## config.mk

```make
export PLATFORM = ihp-sg13g2
export DESIGN_NAME = rob_commit
export DESIGN_NICKNAME = d
export VERILOG_FILES = /design/src/rtl/rob_commit_pkg.sv /design/src/rtl/rob_commit_branch_check.sv /design/src/rtl/rob_commit.sv
export SDC_FILE = /design/constraint.sdc
export NUM_CORES = 1
export LEC_CHECK = 0
export BUFFER_PORTS_ARGS = -buffer_cell sg13g2_buf_2
export CAP_MARGIN = 5
export CORE_MARGIN = 20
export CORE_UTILIZATION = 37
export CTS_CLUSTER_DIAMETER = 200
export DETAILED_ROUTE_END_ITERATION = 12
export HOLD_SLACK_MARGIN = 0.12
export RECOVER_POWER = 25
export SYNTH_ARGS = -nofsm -noshare
export SYNTH_HDL_FRONTEND = slang
export SYNTH_SLANG_ARGS = --single-unit
```

## constraint.sdc

```tcl
create_clock -name clk -period 1.4 [get_ports clk]
set_input_delay 0.14 -clock clk [delete_from_list [all_inputs] [get_ports clk]]
set_output_delay 0.14 -clock clk [all_outputs]
set_load 0.1 [all_outputs]
```

## src/rtl/rob_commit_pkg.sv

```systemverilog
// Shared retirement definitions: commit state encoding, the "no exception"
// code and the MIPS delay-slot return offset.
package rob_commit_pkg;

   typedef enum logic [1:0] {
      ST_COMMIT     = 2'd0,
      ST_STORE_WAIT = 2'd1,
      ST_FLUSH      = 2'd2
   } state_e;

   localparam int unsigned EXC_NONE          = 0;
   localparam int unsigned DELAY_SLOT_OFFSET = 8;

endpackage

```

## src/rtl/rob_commit_branch_check.sv

```systemverilog
// Combinational branch resolution for the retiring line: decides predictor
// update, misprediction and the fetch restart address.
module rob_commit_branch_check
   import rob_commit_pkg::*;
#(
   parameter int ADDR_W = 32
) (
   input  logic              is_branch,
   input  logic              is_jump,
   input  logic              pred_taken,
   input  logic              resolved_taken,
   input  logic [ADDR_W-1:0] target,
   input  logic [ADDR_W-1:0] pc,
   output logic              bp_update,
   output logic              mispredict,
   output logic [ADDR_W-1:0] redirect_pc
);

   always_comb begin
      // Jumps are always resolved correctly at fetch, so they never train or flush.
      bp_update   = is_branch & ~is_jump;
      mispredict  = bp_update & (pred_taken ^ resolved_taken);
      redirect_pc = resolved_taken ? target : (pc + ADDR_W'(DELAY_SLOT_OFFSET));
   end

endmodule

```

## src/rtl/rob_commit.sv

```systemverilog
// ROB retirement stage: retires the head line in program order, issuing the
// GPR write, store handshake, predictor update, flush/redirect and exceptions.
module rob_commit
   import rob_commit_pkg::*;
#(
   parameter int DATA_W     = 32,
   parameter int ADDR_W     = 32,
   parameter int REG_ADDR_W = 5,
   parameter int GHR_W      = 5,
   parameter int EXC_W      = 8
) (
   input  logic                  clk,
   input  logic                  rst,
   input  logic                  head_valid,
   input  logic                  head_done,
   input  logic                  head_reg_write_en,
   input  logic [REG_ADDR_W-1:0] head_reg_write_addr,
   input  logic [DATA_W-1:0]     head_result,
   input  logic                  head_is_branch_taken,
   input  logic [GHR_W-1:0]      head_pht_index,
   input  logic                  head_is_inst_branch,
   input  logic                  head_is_inst_jump,
   input  logic                  head_is_inst_branch_taken,
   input  logic [ADDR_W-1:0]     head_inst_branch_target,
   input  logic                  head_mem_write_flag,
   input  logic [3:0]            head_mem_sel,
   input  logic [ADDR_W-1:0]     head_mem_addr,
   input  logic [DATA_W-1:0]     head_mem_write_data,
   input  logic [EXC_W-1:0]      head_exception_type,
   input  logic [ADDR_W-1:0]     head_pc,
   input  logic                  mem_ack,
   output logic                  head_pop,
   output logic                  rf_write_en,
   output logic [REG_ADDR_W-1:0] rf_write_addr,
   output logic [DATA_W-1:0]     rf_write_data,
   output logic                  mem_req,
   output logic [3:0]            mem_sel,
   output logic [ADDR_W-1:0]     mem_addr,
   output logic [DATA_W-1:0]     mem_wdata,
   output logic                  bp_update_en,
   output logic                  bp_update_taken,
   output logic [GHR_W-1:0]      bp_update_index,
   output logic                  flush,
   output logic [ADDR_W-1:0]     redirect_pc,
   output logic                  exc_en,
   output logic [EXC_W-1:0]      exc_type,
   output logic [ADDR_W-1:0]     exc_pc
);

   state_e                state_q, state_d;
   logic                  rf_write_en_q, rf_write_en_d;
   logic [REG_ADDR_W-1:0] rf_write_addr_q, rf_write_addr_d;
   logic [DATA_W-1:0]     rf_write_data_q, rf_write_data_d;
   logic                  mem_req_q, mem_req_d;
   logic [3:0]            mem_sel_q, mem_sel_d;
   logic [ADDR_W-1:0]     mem_addr_q, mem_addr_d;
   logic [DATA_W-1:0]     mem_wdata_q, mem_wdata_d;
   logic                  bp_update_en_q, bp_update_en_d;
   logic                  bp_update_taken_q, bp_update_taken_d;
   logic [GHR_W-1:0]      bp_update_index_q, bp_update_index_d;
   logic                  flush_q, flush_d;
   logic [ADDR_W-1:0]     redirect_pc_q, redirect_pc_d;
   logic                  exc_en_q, exc_en_d;
   logic [EXC_W-1:0]      exc_type_q, exc_type_d;
   logic [ADDR_W-1:0]     exc_pc_q, exc_pc_d;

   logic                  ready;
   logic                  has_exc;
   logic                  br_update;
   logic                  br_mispredict;
   logic [ADDR_W-1:0]     br_redirect_pc;

   assign ready   = head_valid & head_done;
   assign has_exc = (head_exception_type != EXC_W'(EXC_NONE));

   rob_commit_branch_check #(
      .ADDR_W(ADDR_W)
   ) u_branch_check (
      .is_branch      (head_is_inst_branch),
      .is_jump        (head_is_inst_jump),
      .pred_taken     (head_is_branch_taken),
      .resolved_taken (head_is_inst_branch_taken),
      .target         (head_inst_branch_target),
      .pc             (head_pc),
      .bp_update      (br_update),
      .mispredict     (br_mispredict),
      .redirect_pc    (br_redirect_pc)
   );

   always_comb begin
      state_d           = state_q;
      head_pop          = 1'b0;
      rf_write_en_d     = 1'b0;
      rf_write_addr_d   = rf_write_addr_q;
      rf_write_data_d   = rf_write_data_q;
      mem_req_d         = 1'b0;
      mem_sel_d         = mem_sel_q;
      mem_addr_d        = mem_addr_q;
      mem_wdata_d       = mem_wdata_q;
      bp_update_en_d    = 1'b0;
      bp_update_taken_d = bp_update_taken_q;
      bp_update_index_d = bp_update_index_q;
      flush_d           = 1'b0;
      redirect_pc_d     = redirect_pc_q;
      exc_en_d          = 1'b0;
      exc_type_d        = exc_type_q;
      exc_pc_d          = exc_pc_q;

      unique case (state_q)
         ST_COMMIT: begin
            if (ready) begin
               if (has_exc) begin
                  head_pop   = 1'b1;
                  exc_en_d   = 1'b1;
                  exc_type_d = head_exception_type;
                  exc_pc_d   = head_pc;
                  flush_d    = 1'b1;
                  state_d    = ST_FLUSH;
               end else if (head_mem_write_flag) begin
                  // The store stays at the head until memory accepts it.
                  mem_req_d   = 1'b1;
                  mem_sel_d   = head_mem_sel;
                  mem_addr_d  = head_mem_addr;
                  mem_wdata_d = head_mem_write_data;
                  state_d     = ST_STORE_WAIT;
               end else begin
                  head_pop        = 1'b1;
                  rf_write_en_d   = head_reg_write_en & (head_reg_write_addr != '0);
                  rf_write_addr_d = head_reg_write_addr;
                  rf_write_data_d = head_result;
                  if (br_update) begin
                     bp_update_en_d    = 1'b1;
                     bp_update_taken_d = head_is_inst_branch_taken;
                     bp_update_index_d = head_pht_index;
                  end
                  if (br_mispredict) begin
                     flush_d       = 1'b1;
                     redirect_pc_d = br_redirect_pc;
                     state_d       = ST_FLUSH;
                  end
               end
            end
         end
         ST_STORE_WAIT: begin
            mem_req_d = ~mem_ack;
            if (mem_ack) begin
               head_pop = 1'b1;
               state_d  = ST_COMMIT;
            end
         end
         ST_FLUSH: begin
            state_d = ST_COMMIT;
         end
         default: begin
            state_d = ST_COMMIT;
         end
      endcase
   end

   always_ff @(posedge clk) begin
      if (!rst) begin
         state_q           <= ST_COMMIT;
         rf_write_en_q     <= 1'b0;
         rf_write_addr_q   <= '0;
         rf_write_data_q   <= '0;
         mem_req_q         <= 1'b0;
         mem_sel_q         <= '0;
         mem_addr_q        <= '0;
         mem_wdata_q       <= '0;
         bp_update_en_q    <= 1'b0;
         bp_update_taken_q <= 1'b0;
         bp_update_index_q <= '0;
         flush_q           <= 1'b0;
         redirect_pc_q     <= '0;
         exc_en_q          <= 1'b0;
         exc_type_q        <= '0;
         exc_pc_q          <= '0;
      end else begin
         state_q           <= state_d;
         rf_write_en_q     <= rf_write_en_d;
         rf_write_addr_q   <= rf_write_addr_d;
         rf_write_data_q   <= rf_write_data_d;
         mem_req_q         <= mem_req_d;
         mem_sel_q         <= mem_sel_d;
         mem_addr_q        <= mem_addr_d;
         mem_wdata_q       <= mem_wdata_d;
         bp_update_en_q    <= bp_update_en_d;
         bp_update_taken_q <= bp_update_taken_d;
         bp_update_index_q <= bp_update_index_d;
         flush_q           <= flush_d;
         redirect_pc_q     <= redirect_pc_d;
         exc_en_q          <= exc_en_d;
         exc_type_q        <= exc_type_d;
         exc_pc_q          <= exc_pc_d;
      end
   end

   assign rf_write_en     = rf_write_en_q;
   assign rf_write_addr   = rf_write_addr_q;
   assign rf_write_data   = rf_write_data_q;
   assign mem_req         = mem_req_q;
   assign mem_sel         = mem_sel_q;
   assign mem_addr        = mem_addr_q;
   assign mem_wdata       = mem_wdata_q;
   assign bp_update_en    = bp_update_en_q;
   assign bp_update_taken = bp_update_taken_q;
   assign bp_update_index = bp_update_index_q;
   assign flush           = flush_q;
   assign redirect_pc     = redirect_pc_q;
   assign exc_en          = exc_en_q;
   assign exc_type        = exc_type_q;
   assign exc_pc          = exc_pc_q;

endmodule

```

== After elaboration in Yosys (flattened, before gate mapping) ==
Index checks and enable logic that the tools add are counted.
Operators by class
  add/sub/neg operators: 1
  eq/ne operators: 4
  multiplexer cells: 21
  bitwise gates (word level): 12
  reductions and logical operators: 11
Operators by type and width (count)
  $add 32x4->32 const B: 1
  $mux 32: 1
  $mux 1: 12
  $mux 2: 5
  $reduce_and 5->1: 2
  $reduce_and 3->1: 3
  $reduce_and 4->1: 2
  $reduce_bool 8->1: 1
  $not 1->1: 7
  $reduce_bool 5->1: 1
  $reduce_or 5->1: 1
  $and 1x1->1: 4
  $ne 2x2->1 const B: 2
  $ne 4x4->1 const B: 1
  $pmux 1 s2: 2
  $pmux 2 s2: 1
  $eq 2x1->1 const B: 1
  $logic_not 2->1: 1
  $xor 1x1->1: 1
Storage, ports and cells
  bits in registers: 190
  input port bits: 193
  output and inout bits: 189
  word-level logic and storage cells: 65

== Longest topological paths before layout ==
Gate-level depths: netlist (run 1).
  word-level depth: 8
  gate-level depth with buffers: 9
  mapped depth without buffers: 5

== Hierarchy ==
Synthesis (run 1) repeated with hierarchy kept, for this count alone.
Unflattened totals
  cell total of the unflattened synthesis: 1118
  area total of the unflattened synthesis: 18824.4 µm²
By module, submodules not included
  rob_commit: instances 1, cells each 933, area each 16903.0 µm², seq. area each 9307.9 µm²
  rob_commit_branch_check: instances 1, cells each 185, area each 1921.4 µm², seq. area each 0.0 µm²

== Worst setup path before layout (run 1) ==
No wires, ideal clock.
  kind: input to register
  start: in head_is_inst_branch_taken
  end: reg redirect_pc_q[27], in the netlist redirect_pc[27]
  setup time: 128 ps
  arrival: 1047 ps
  required time: 1272 ps
  setup slack: 225 ps
  cell stages on the path: 9
  buffers on the path: 4
  cells stage by stage: buf_4 > xnor2_1 > or4_1 > buf_2 > nor2_2 > buf_8 > buf_2 > mux2_1 > o21ai_1
On the way
  longest elaborated chain between the ends: 3
  elaborated cells on any way between the ends: 4
  classes of those cells: mux (1); bitwise (2); reduce/logical (1)
RTL lines
  from (decl): RTL line rob_commit.sv:23  | input logic head_is_inst_branch_taken,
  $xor 1x1->1: RTL line rob_commit_branch_check.sv:22  | mispredict = bp_update & (pred_taken ^ resolved_taken);
  $and 1x1->1: RTL line rob_commit_branch_check.sv:22
  $reduce_and 5->1 (no source line)
  to (signal assigned): RTL line rob_commit.sv:191  | redirect_pc_q <= redirect_pc_d;
  to (decl): RTL line rob_commit.sv:62  | logic [ADDR_W-1:0] redirect_pc_q, redirect_pc_d;
Parallel ways exist; a longest one is shown, timed or not.
A chain may end at the register's enable or synchronous reset.

== Worst setup path after layout (run 1) ==
  start: in head_pc[23]
  end: reg redirect_pc_q[26], in the netlist redirect_pc[26]
On the way
  longest elaborated chain between the ends: 2
RTL lines
  from (decl): RTL line rob_commit.sv:30  | input logic [ADDR_W-1:0] head_pc,
  $add 32x4->32: RTL line rob_commit_branch_check.sv:23  | redirect_pc = resolved_taken ? target : (pc + ADDR_W'(DELAY_SLOT_OFFSET));
  $mux 32: RTL line rob_commit_branch_check.sv:23
Every way passes these cells.

==> out/results.ini, run 1 <==
[status]
outcome = complete, but fails checks
violations = fanout limit

[critical_path]
startpoint = head_pc[23]
r2r_end = redirect_pc[30]
r2r_start = state_q[1]
worst_r2r_path_depth = 6
critPathKind = in -> reg
worstSetupStartpointType = primary input
arrival_ps = 1590
crit_path_end = redirect_pc[26]
r2r_slack_ps = 60
critPathCaptureType = register
cp_max_fo = 7
critPathRequiredTime_ps = 1640

[cts]
h-tree-depth = 5
cts_tree = built
clock_path_buffers = 3
cts_buffers = 49
clkSlewWorstSetupHoldPaths_ps = 30
cts_sinks = 190
clockRootBuffer = buf_8
clk_latency_ps = 370

[place]
port_buffers = 381
gp_congestion = 0.620
dpl_cell_area_um2 = 22100
dp_hpwl_mm = 37.0
dp_cells = 1483

[synthesis]
ys_warn_count = 1
syn_area_per_cell_um2 = 19.3
ys_seq_area_share_pct = 55.8
synthTopCellsByArea = dfrbpq_1 56%, mux2_1 13%, and2_1 6.3%
syn_inst = 866
ys_ff_latch = 190
yosys.area.top_type = dfrbpq_1
synth_top_area_share_pct = 55.8
yosys.cell_types.count = 30
synth_area_um2 = 16700

[drt]
drt_pass1_iterations = 4
antenna_left = 0
route.detailed.drc = 0
via_count = 8869
wire_per_inst_um = 28.7
via_per_inst = 5.14
drt-initial-drc-count = 477
wl_mm = 49.5

[grt]
grt-ovfl-total = 0
grt_usage_pct = 10.1
grt_max_degree = 17
grt_antenna_before_repair = 0
grt_pass1_wl_mm = 73.6
grt_pass1_vias = 9542

[final_layout]
drive_above_1_share_pct = 22.8
areaGrowthSynthToFinish_pct = 59.5
fin_area_um2 = 26600
layout_commonest_cell = buf_2
antenna_cells = 0
instances_no_fill = 1727
fillers = 2247
fin_nets = 1920
final_cell_mix = 305 x buf_2, 192 x dlygate4sd3_1, 190 x dfrbpq_1, 190 x tiehi, 164 x buf_1

[timing]
slew_violations = 0
period_share_pct = 96.3
drv_fanout = 1
hold_viol_final = 0
slew_headroom_pct = 81.4
finalSetupViolations = 0
tightest_slew_ps = 467
clock.fmax_mhz = 742
finalClockSkew_ps = 6.74
period_needed_ps = 1350
rsz0062_at_grt = false

[power_and_ir_drop]
pwr-share-clk_pct = 37.2
pwr-share-comb_pct = 8.8
switching_share_pct = 17.0
seqPwrFrac_pct = 54.0
p_sw_uw = 2350
vdd.ir_drop.worst_mv = 6.86
power_uw = 13800
power.leakage_uw = 1.32
powerDensity_nw_per_um2 = 517
p_int_uw = 11400

[floorplanning]
ios = 382
die_x_um = 252
rows = 55
tap_cells = 0
dieArea_um2 = 63700
fp.dieH_um = 252
start_util_pct = 37.8
core_area_um2 = 44100

[run]
cap_violations = 0

[min_path]
hold_class = in -> reg

-- registers in the layout (all words and copies together) (netlist names), 2 cells and up --
register	flops
exc_pc	32
mem_wdata	32
state_q	2
mem_sel	4
rf_write_addr	5
rf_write_data	32
bp_update_index	5
redirect_pc	32
mem_addr	32
exc_type	8
-- kinds of logic (layout without fill, tap and decap cells) --
kind of cell           Yosys count  count (layout)  synth area share, %
multiplexers                   124             124                 13.5
AND/OR/NAND/NOR                320             320                 17.0
AO/OA/AOI/OAI                  128             128                 7.04
other                            1             190               0.0435
buffers and inverters           78             750                 4.52
flip-flops                     190             190                 55.8
XOR/XNOR                        25              25                 2.17
-- power by group through the flow --
stage               Sequential, uW  Combinational (uW)  Clock (uW)
CTS                           7430                1190        5230
global route                  7430                1290        5440
global placement              7500                 841           0
detailed placement            7500                 847           0
floorplan                     7690                 298           0
finish                        7440                1210        5120
-- area by class of cell --
| cell class | instances | area, um2 | area share (%) |
|---|---|---|---|
| clock buffers | 49 | 1500 | 5.65 |
| clock inverters | 2 | 10.9 | 0.0409 |
| inverters | 3 | 16.3 | 0.0613 |
| multi-input cells | 597 | 6630 | 24.9 |
| flip-flops and latches | 190 | 9310 | 35.0 |
| tie cells | 190 | 1380 | 5.18 |
| repair buffers | 696 | 7770 | 29.2 |
-- critical path: stages --
cell and delay, ps:
dlygate4sd3_1 370, buf_2 110, and4_2 240, nand4_1 150, xor2_1 120, dlygate4sd3_1 390, o21ai_1 70
-- synth_stat cells --
library cell  number
a21oi_1           54
or4_1              3
nor2_2             1
and3_1             2
nor4_2             2
buf_2             19
mux2_1           124
nor4_1             3
buf_8              4
dfrbpq_1         190
tiehi              1
a21o_1             2
nand3_1           41
o21ai_1           70
nor2_1            23
a221oi_1           1
and4_1             7
nand4_1           14
nor3_1             5
buf_4             13
and2_1           116
nor2b_1            4
xor2_1            16
nand2_1           85
xnor2_1            9
nand3b_1           1
buf_1             39
inv_1              3
nand2b_1          13
a22oi_1            1
-- stage by stage --
stage	setup slack [ps]	setup TNS [ps]	hold slack [ps]	utilization [%]
after global routing	1.01	0	133	60.3
after floorplan	225	0	239	-
after CTS	23.1	0	122	60.7
after detailed placement	-235	-13410	281	50.1
after global placement	-130	-11710	278	50.1
final	51.6	0	157	60.3
-- per-layer routing --
layer   routed length (um)  GRT usage [%]
Metal2               26300           25.2
Metal3               22100           16.2
Metal4                1150          0.142
Metal5                   0              0
-- worst min-delay path by stage --
stage / startpoint / to / slack (ps) / cells after the start
floorplan: head_reg_write_en / rf_write_en / 240 / 1
finish: head_pc[17] / redirect_pc[17] / 160 / 4
global placement: redirect_pc[10] / redirect_pc[10] / 280 / 2
CTS: head_pc[7] / redirect_pc[12] / 120 / 5
detailed placement: redirect_pc[10] / redirect_pc[10] / 280 / 2
global route: head_pc[17] / redirect_pc[17] / 130 / 4
-- repair_timing --
item,4_1_cts,5_1_grt
endpoints found under the hold margin,185,0
setup buffers,0,1
endpoints found under the setup margin,0,10
resized for setup,0,4
hold buffers,192,0
(Power assumes the default switching activity.)
==> run 2: changes to the inputs <==
--- a/config.mk
+++ b/config.mk
@@ -5,6 +5,7 @@
 export SDC_FILE = /design/constraint.sdc
 export NUM_CORES = 1
 export LEC_CHECK = 0
+export ABC_CLOCK_PERIOD_IN_PS = 1400
 export BUFFER_PORTS_ARGS = -buffer_cell sg13g2_buf_2
 export CAP_MARGIN = 5
 export CORE_MARGIN = 20
@@ -15,4 +16,5 @@
 export RECOVER_POWER = 25
 export SYNTH_ARGS = -nofsm -noshare
 export SYNTH_HDL_FRONTEND = slang
+export SYNTH_HIERARCHICAL = 1
 export SYNTH_SLANG_ARGS = --single-unit
==> constraint.sdc (replaced) <==
create_clock -name clk -period 1.4 [get_ports clk]
set_input_delay 0.21 -clock clk [delete_from_list [all_inputs] [get_ports clk]]
set_output_delay 0.21 -clock clk [all_outputs]
set_load 0.1 [all_outputs]
==> run 2 against run 1 <==
Net effect:
- the flow still finishes with violations (fanout limit)
- combinational power rose by 11%
- setup slack gained 28 ps
- flip-flop and latch count is the same
- first-iteration DRC count rose by 35%
- sequential share of layout area shrank 1.9 points
- global-route usage decreased by 0.15 points
- largest cell class unchanged
==> out/results.ini, run 2 <==
[synthesis]
yosys.area.top_type = dfrbpq_1
synth_area_um2 = 18800
synth_top_area_share_pct = 49.4
yosys.cell_types.count = 30
synth_flop_cell = dfrbpq_1
ys_seq_area_share_pct = 49.4
ys_ff_latch = 190
synthTopCellsByCount = 283 x and2_1, 190 x dfrbpq_1, 186 x o21ai_1, 124 x nand2_1, 104 x mux2_1
syn_inst = 1118
syn_area_per_cell_um2 = 16.8
synth.most_common_cell = and2_1
synthTopCellsByArea = dfrbpq_1 49%, and2_1 14%, mux2_1 10%
ys_warn_count = 4

[grt]
grt-ovfl-total = 0
grt_max_degree = 17
grt_pass1_wl_mm = 79.8
grt_usage_pct = 9.99
grt_antenna_before_repair = 0
grt_pass1_vias = 10800

[floorplanning]
start_util_pct = 38.1
die_x_um = 266
rows = 58
core_area_um2 = 49400
ios = 382
dieArea_um2 = 70500
fp.dieH_um = 266
tap_cells = 0

[power_and_ir_drop]
p_sw_uw = 2470
power.leakage_uw = 1.54
powerDensity_nw_per_um2 = 494
pwr-share-clk_pct = 36.9
pwr-share-comb_pct = 9.6
vdd.ir_drop.worst_mv = 11.0
switching_share_pct = 17.8
power_uw = 13900
seqPwrFrac_pct = 53.5
p_int_uw = 11400

[place]
gp_congestion = 0.569
port_buffers = 381
dp_hpwl_mm = 43.0
dp_cells = 1774

[timing]
slew_headroom_pct = 80.2
tightest_slew_ps = 496
finalSetupViolations = 0
period_share_pct = 94.3
rsz0062_at_grt = true
clock.fmax_mhz = 757
whs_ps = 142
period_needed_ps = 1320
hold_viol_final = 0
drv_fanout = 1
slew_violations = 0
finalClockSkew_ps = 18.1

[cts]
cts_sinks = 190
clk_latency_ps = 380
h-tree-depth = 5
cts_buffers = 49
cts_tree = built
clockRootBuffer = buf_8
clock_path_buffers = 3
clkSlewWorstSetupHoldPaths_ps = 30

[critical_path]
critPathCaptureType = register
worstSetupStartpointType = primary input
critPathRequiredTime_ps = 1640
cp_max_fo = 8
critPathKind = in -> reg
arrival_ps = 1560

[final_layout]
fillers = 2653
layout_commonest_cell = buf_2
instances_no_fill = 1978
fin_nets = 2171
areaGrowthSynthToFinish_pct = 49.6
final_cell_mix = 310 x buf_2, 282 x and2_1, 238 x buf_1
antenna_cells = 0
drive_above_1_share_pct = 19.8

[drt]
via_count = 10500
wl_mm = 55.1
antenna_left = 0
drt-initial-drc-count = 642
route.detailed.drc = 0
wire_per_inst_um = 27.9
drt_pass1_iterations = 4
via_per_inst = 5.29

[min_path]
hold_class = in -> reg

[status]
violations = fanout limit
outcome = complete, but fails checks

[run]
cap_violations = 0

run 2: changes by cell type after synthesis, moves of 12 or more:
cell     before  now
and2_1      116  283
o21ai_1      70  186
a21oi_1      54    4
nand2_1      85  124
buf_1        39   63
mux2_1      124  104
nor2_1       23    4
nor2b_1       4   20
or4_1         3   15
run 2: kinds of logic (layout without fill, tap and decap cells):
group | count (synthesis) | count (layout) | synth area share, %
mux | 104 | 104 | 10.0
flops | 190 | 190 | 49.4
simple gates | 514 | 514 | 24.5
buf+inv | 104 | 775 | 5.66
compound gates | 192 | 192 | 9.28
xor+xnor | 13 | 13 | 1.00
other cells | 1 | 190 | 0.0386
run 2: path summary, 6_finish.rpt:
path,from,to,slack (ps),cells past startpoint
max,head_pc[17],redirect_pc[27],80,9
max reg2reg,state_q[1],rf_write_data[5],120,9
min,head_inst_branch_target[17],redirect_pc[17],140,5
min reg2reg,exc_type[0],exc_type[0],290,2
run 2: what timing repair did:
| action | CTS | global route |
|---|---|---|
| pin swaps | 3 | 7 |
| hold endpoints to repair | 147 | 1 |
| setup buffers | 2 | 4 |
| resized for setup | 1 | 5 |
| endpoints found under the setup margin | 1 | 18 |
| hold buffers | 146 | 1 |
run 2: cell type report:
type	instances	area [um2]	area share (%)
clock inverters	2	10.9	0.0387
multi-input cells	823	8450	30.0
repair buffers	721	7490	26.6
inverters	3	16.3	0.0580
flip-flops and latches	190	9310	33.1
tie cells	190	1380	4.90
clock buffers	49	1500	5.34
run 2: power groups by stage:
stage                     clock network [uW]  registers, uW  logic, uW
after floorplan                            0           7700        420
final                                   5130           7450       1340
after global routing                    5450           7440       1440
after global placement                     0           7510       1050
after CTS                               5220           7440       1320
after detailed placement                   0           7510       1060
run 2: layer usage:
metal	vias to the layer above	wire, um	GRT usage (%)
Metal3	251	24900	16.0
Metal1	5427	-	-
Metal5	-	4	0
Metal2	4783	28500	24.7
Metal4	2	1740	0.105
run 2: critical path: stages:
cell and delay (ps):
dlygate4sd3_1 350, buf_2 90, and4_1 210, nand4_1 150
buf_2 160, or4_1 190, nand3_1 60, nand2_1 60
o21ai_1 80
run 2: metrics by stage:
step	cell area, um2	utilization, %	setup TNS (ps)	setup WS (ps)
after floorplan	20200	-	0	177
after global placement	24300	49.3	-79.5	-15.7
after detailed placement	24300	49.3	-295	-40.8
after CTS	28300	57.2	0	45.0
after global routing	28200	57.1	-17.6	-17.6
final	28200	57.1	0	79.6
==> run 3: changes to the inputs <==
--- a/config.mk
+++ b/config.mk
@@ -13,6 +13,7 @@
 export CTS_CLUSTER_DIAMETER = 200
 export DETAILED_ROUTE_END_ITERATION = 12
 export HOLD_SLACK_MARGIN = 0.12
+export PLACE_DENSITY = 0.59
 export RECOVER_POWER = 25
 export SYNTH_ARGS = -nofsm -noshare
 export SYNTH_HDL_FRONTEND = slang
==> run 3 against run 2 <==
Net effect:
- the flow still finishes with violations (fanout limit)
- register-to-register slack gained 50 ps
- sequential power is essentially flat
- flip-flop and latch count is the same
- first-iteration DRC count shrank 37%
- clock power is essentially flat
- critical path type unchanged
- largest power group unchanged
==> out/results.ini, run 3 (synthesis gave the netlist of run 2 again) <==
[status]
outcome = complete, but fails checks
violations = fanout limit

[final_layout]
final_cell_mix = 316 x buf_2, 282 x and2_1, 208 x buf_1
fin_nets = 2154
drive_above_1_share_pct = 20.7
fin_area_um2 = 28200
antenna_cells = 0
register_area_um2 = 9310
multi_input_area_um2 = 8450
layout_commonest_cell = buf_2
fillers = 2697
areaGrowthSynthToFinish_pct = 49.9

[critical_path]
crit_path_end = redirect_pc[27]
critPathKind = in -> reg
cp_max_fo = 8
critPathCaptureType = register
r2r_start = state_q[1]
worstSetupStartpointType = primary input
worst_r2r_path_depth = 7
r2r_end = rf_write_data[17]
r2r_slack_ps = 170
critPathRequiredTime_ps = 1630
startpoint = head_pc[10]
arrival_ps = 1550

[cts]
clk_latency_ps = 370
clock_path_buffers = 3
cts_tree = built
clockRootBuffer = buf_8
cts_sinks = 190
clkSlewWorstSetupHoldPaths_ps = 30
cts_buffers = 49
h-tree-depth = 5

[min_path]
hold_class = in -> reg

[floorplanning]
tap_cells = 0
start_util_pct = 38.1
ios = 382
fp.dieH_um = 266
dieArea_um2 = 70500
rows = 58
core_area_um2 = 49400
die_x_um = 266

[timing]
period_share_pct = 94.4
slew_violations = 0
period_needed_ps = 1320
hold_viol_final = 0
final.setup.tns_ps = 0
tightest_slew_ps = 490
slew_headroom_pct = 80.4
layout_setup_ws_ps = 78.9
finalSetupViolations = 0
whs_ps = 141
finalClockSkew_ps = 6.72
drv_fanout = 1
rsz0062_at_grt = true
clock.fmax_mhz = 757

[place]
dp_hpwl_mm = 41.8
gp_congestion = 0.578
dpl_cell_area_um2 = 24500
port_buffers = 381
dp_slack_ps = -42.2

[grt]
grt-ovfl-total = 0
grt_usage_pct = 9.62
grt_pass1_wl_mm = 77.3
grt_max_degree = 17
grt_pass1_vias = 10900
grt_antenna_before_repair = 0

[power_and_ir_drop]
vdd.ir_drop.worst_mv = 9.48
power.leakage_uw = 1.53
powerDensity_nw_per_um2 = 493
power_uw = 13900

[drt]
via_per_inst = 5.18
wire_per_inst_um = 27.0
antenna_left = 0
drt_pass1_iterations = 4
wl_metal4_um = 771
routed-wl-metal3_mm = 25.0
drt-initial-drc-count = 402
route.detailed.drc = 0
wl_mm = 52.9
wirelength_metal2_mm = 27.0
via_count = 10200

[run]
cap_violations = 0

run 3: changes by cell type in the layout (fill, tap and decap cells not counted), sizes merged:
cell,previous run,this run
dlygate4sd3,147,144
buf,623,609
run 3: worst min-delay path by stage:
stage | from | end | slack [ps] | cells after the start
3_5_place_dp | exc_type[1] | exc_type[1] | 290 | 2
4_1_cts | head_pc[21] | exc_pc[21] | 120 | 3
6_report | head_inst_branch_target[12] | redirect_pc[12] | 140 | 5
3_3_place_gp | exc_type[7] | exc_type[7] | 290 | 2
2_1_floorplan | head_reg_write_en | rf_write_en | 300 | 2
5_1_grt | head_inst_branch_target[9] | redirect_pc[9] | 120 | 5
run 3: layer usage:
layer / part of all wire, % / vias up / global-route usage [%]
Metal5: 0 / - / 0
Metal4: 1.5 / 0 / 0.0615
Metal3: 47 / 136 / 16.5
Metal2: 51 / 4636 / 22.4
Metal1: - / 5393 / -
run 3: per-stage QoR:
| step | util (%) | instances |
|---|---|---|
| finish | 57.2 | 1961 |
| CTS | 57.4 | 1957 |
| global placement | 49.6 | 1764 |
| global route | 57.2 | 1961 |
| floorplan | - | 1307 |
| detailed placement | 49.7 | 1765 |
run 3: area by class of cell:
| class | instances | area share, % |
|---|---|---|
| sequential | 190 | 33.0 |
| multi-input combinational | 823 | 29.9 |
| timing repair buffer | 704 | 26.8 |
| clock buffer | 49 | 5.33 |
| tie | 190 | 4.89 |
| inverter | 3 | 0.0579 |
| clock inverter | 2 | 0.0386 |
run 3: power breakdown:
| part | internal (uW) | switching (uW) | total [uW] |
|---|---|---|---|
| Sequential | 7420 | 21.1 | 7440 |
| Clock | 3400 | 1760 | 5160 |
| Combinational | 619 | 701 | 1320 |
| Total | 11400 | 2480 | 13900 |
run 3: timing repair:
| item | 4_1_cts | 5_1_grt |
|---|---|---|
| endpoints found under the hold margin | 142 | 3 |
| setup buffers | 0 | 1 |
| hold buffers | 141 | 3 |
| setup endpoints to repair | 0 | 3 |
| resized for setup | 0 | 2 |
run 3: critical path: stages:
cell and delay, ps:
dlygate4sd3_1 350, buf_2 110, and2_1 130, nand4_1 190
buf_4 150, or4_1 190, nand3_1 60, nand2_1 50
o21ai_1 110
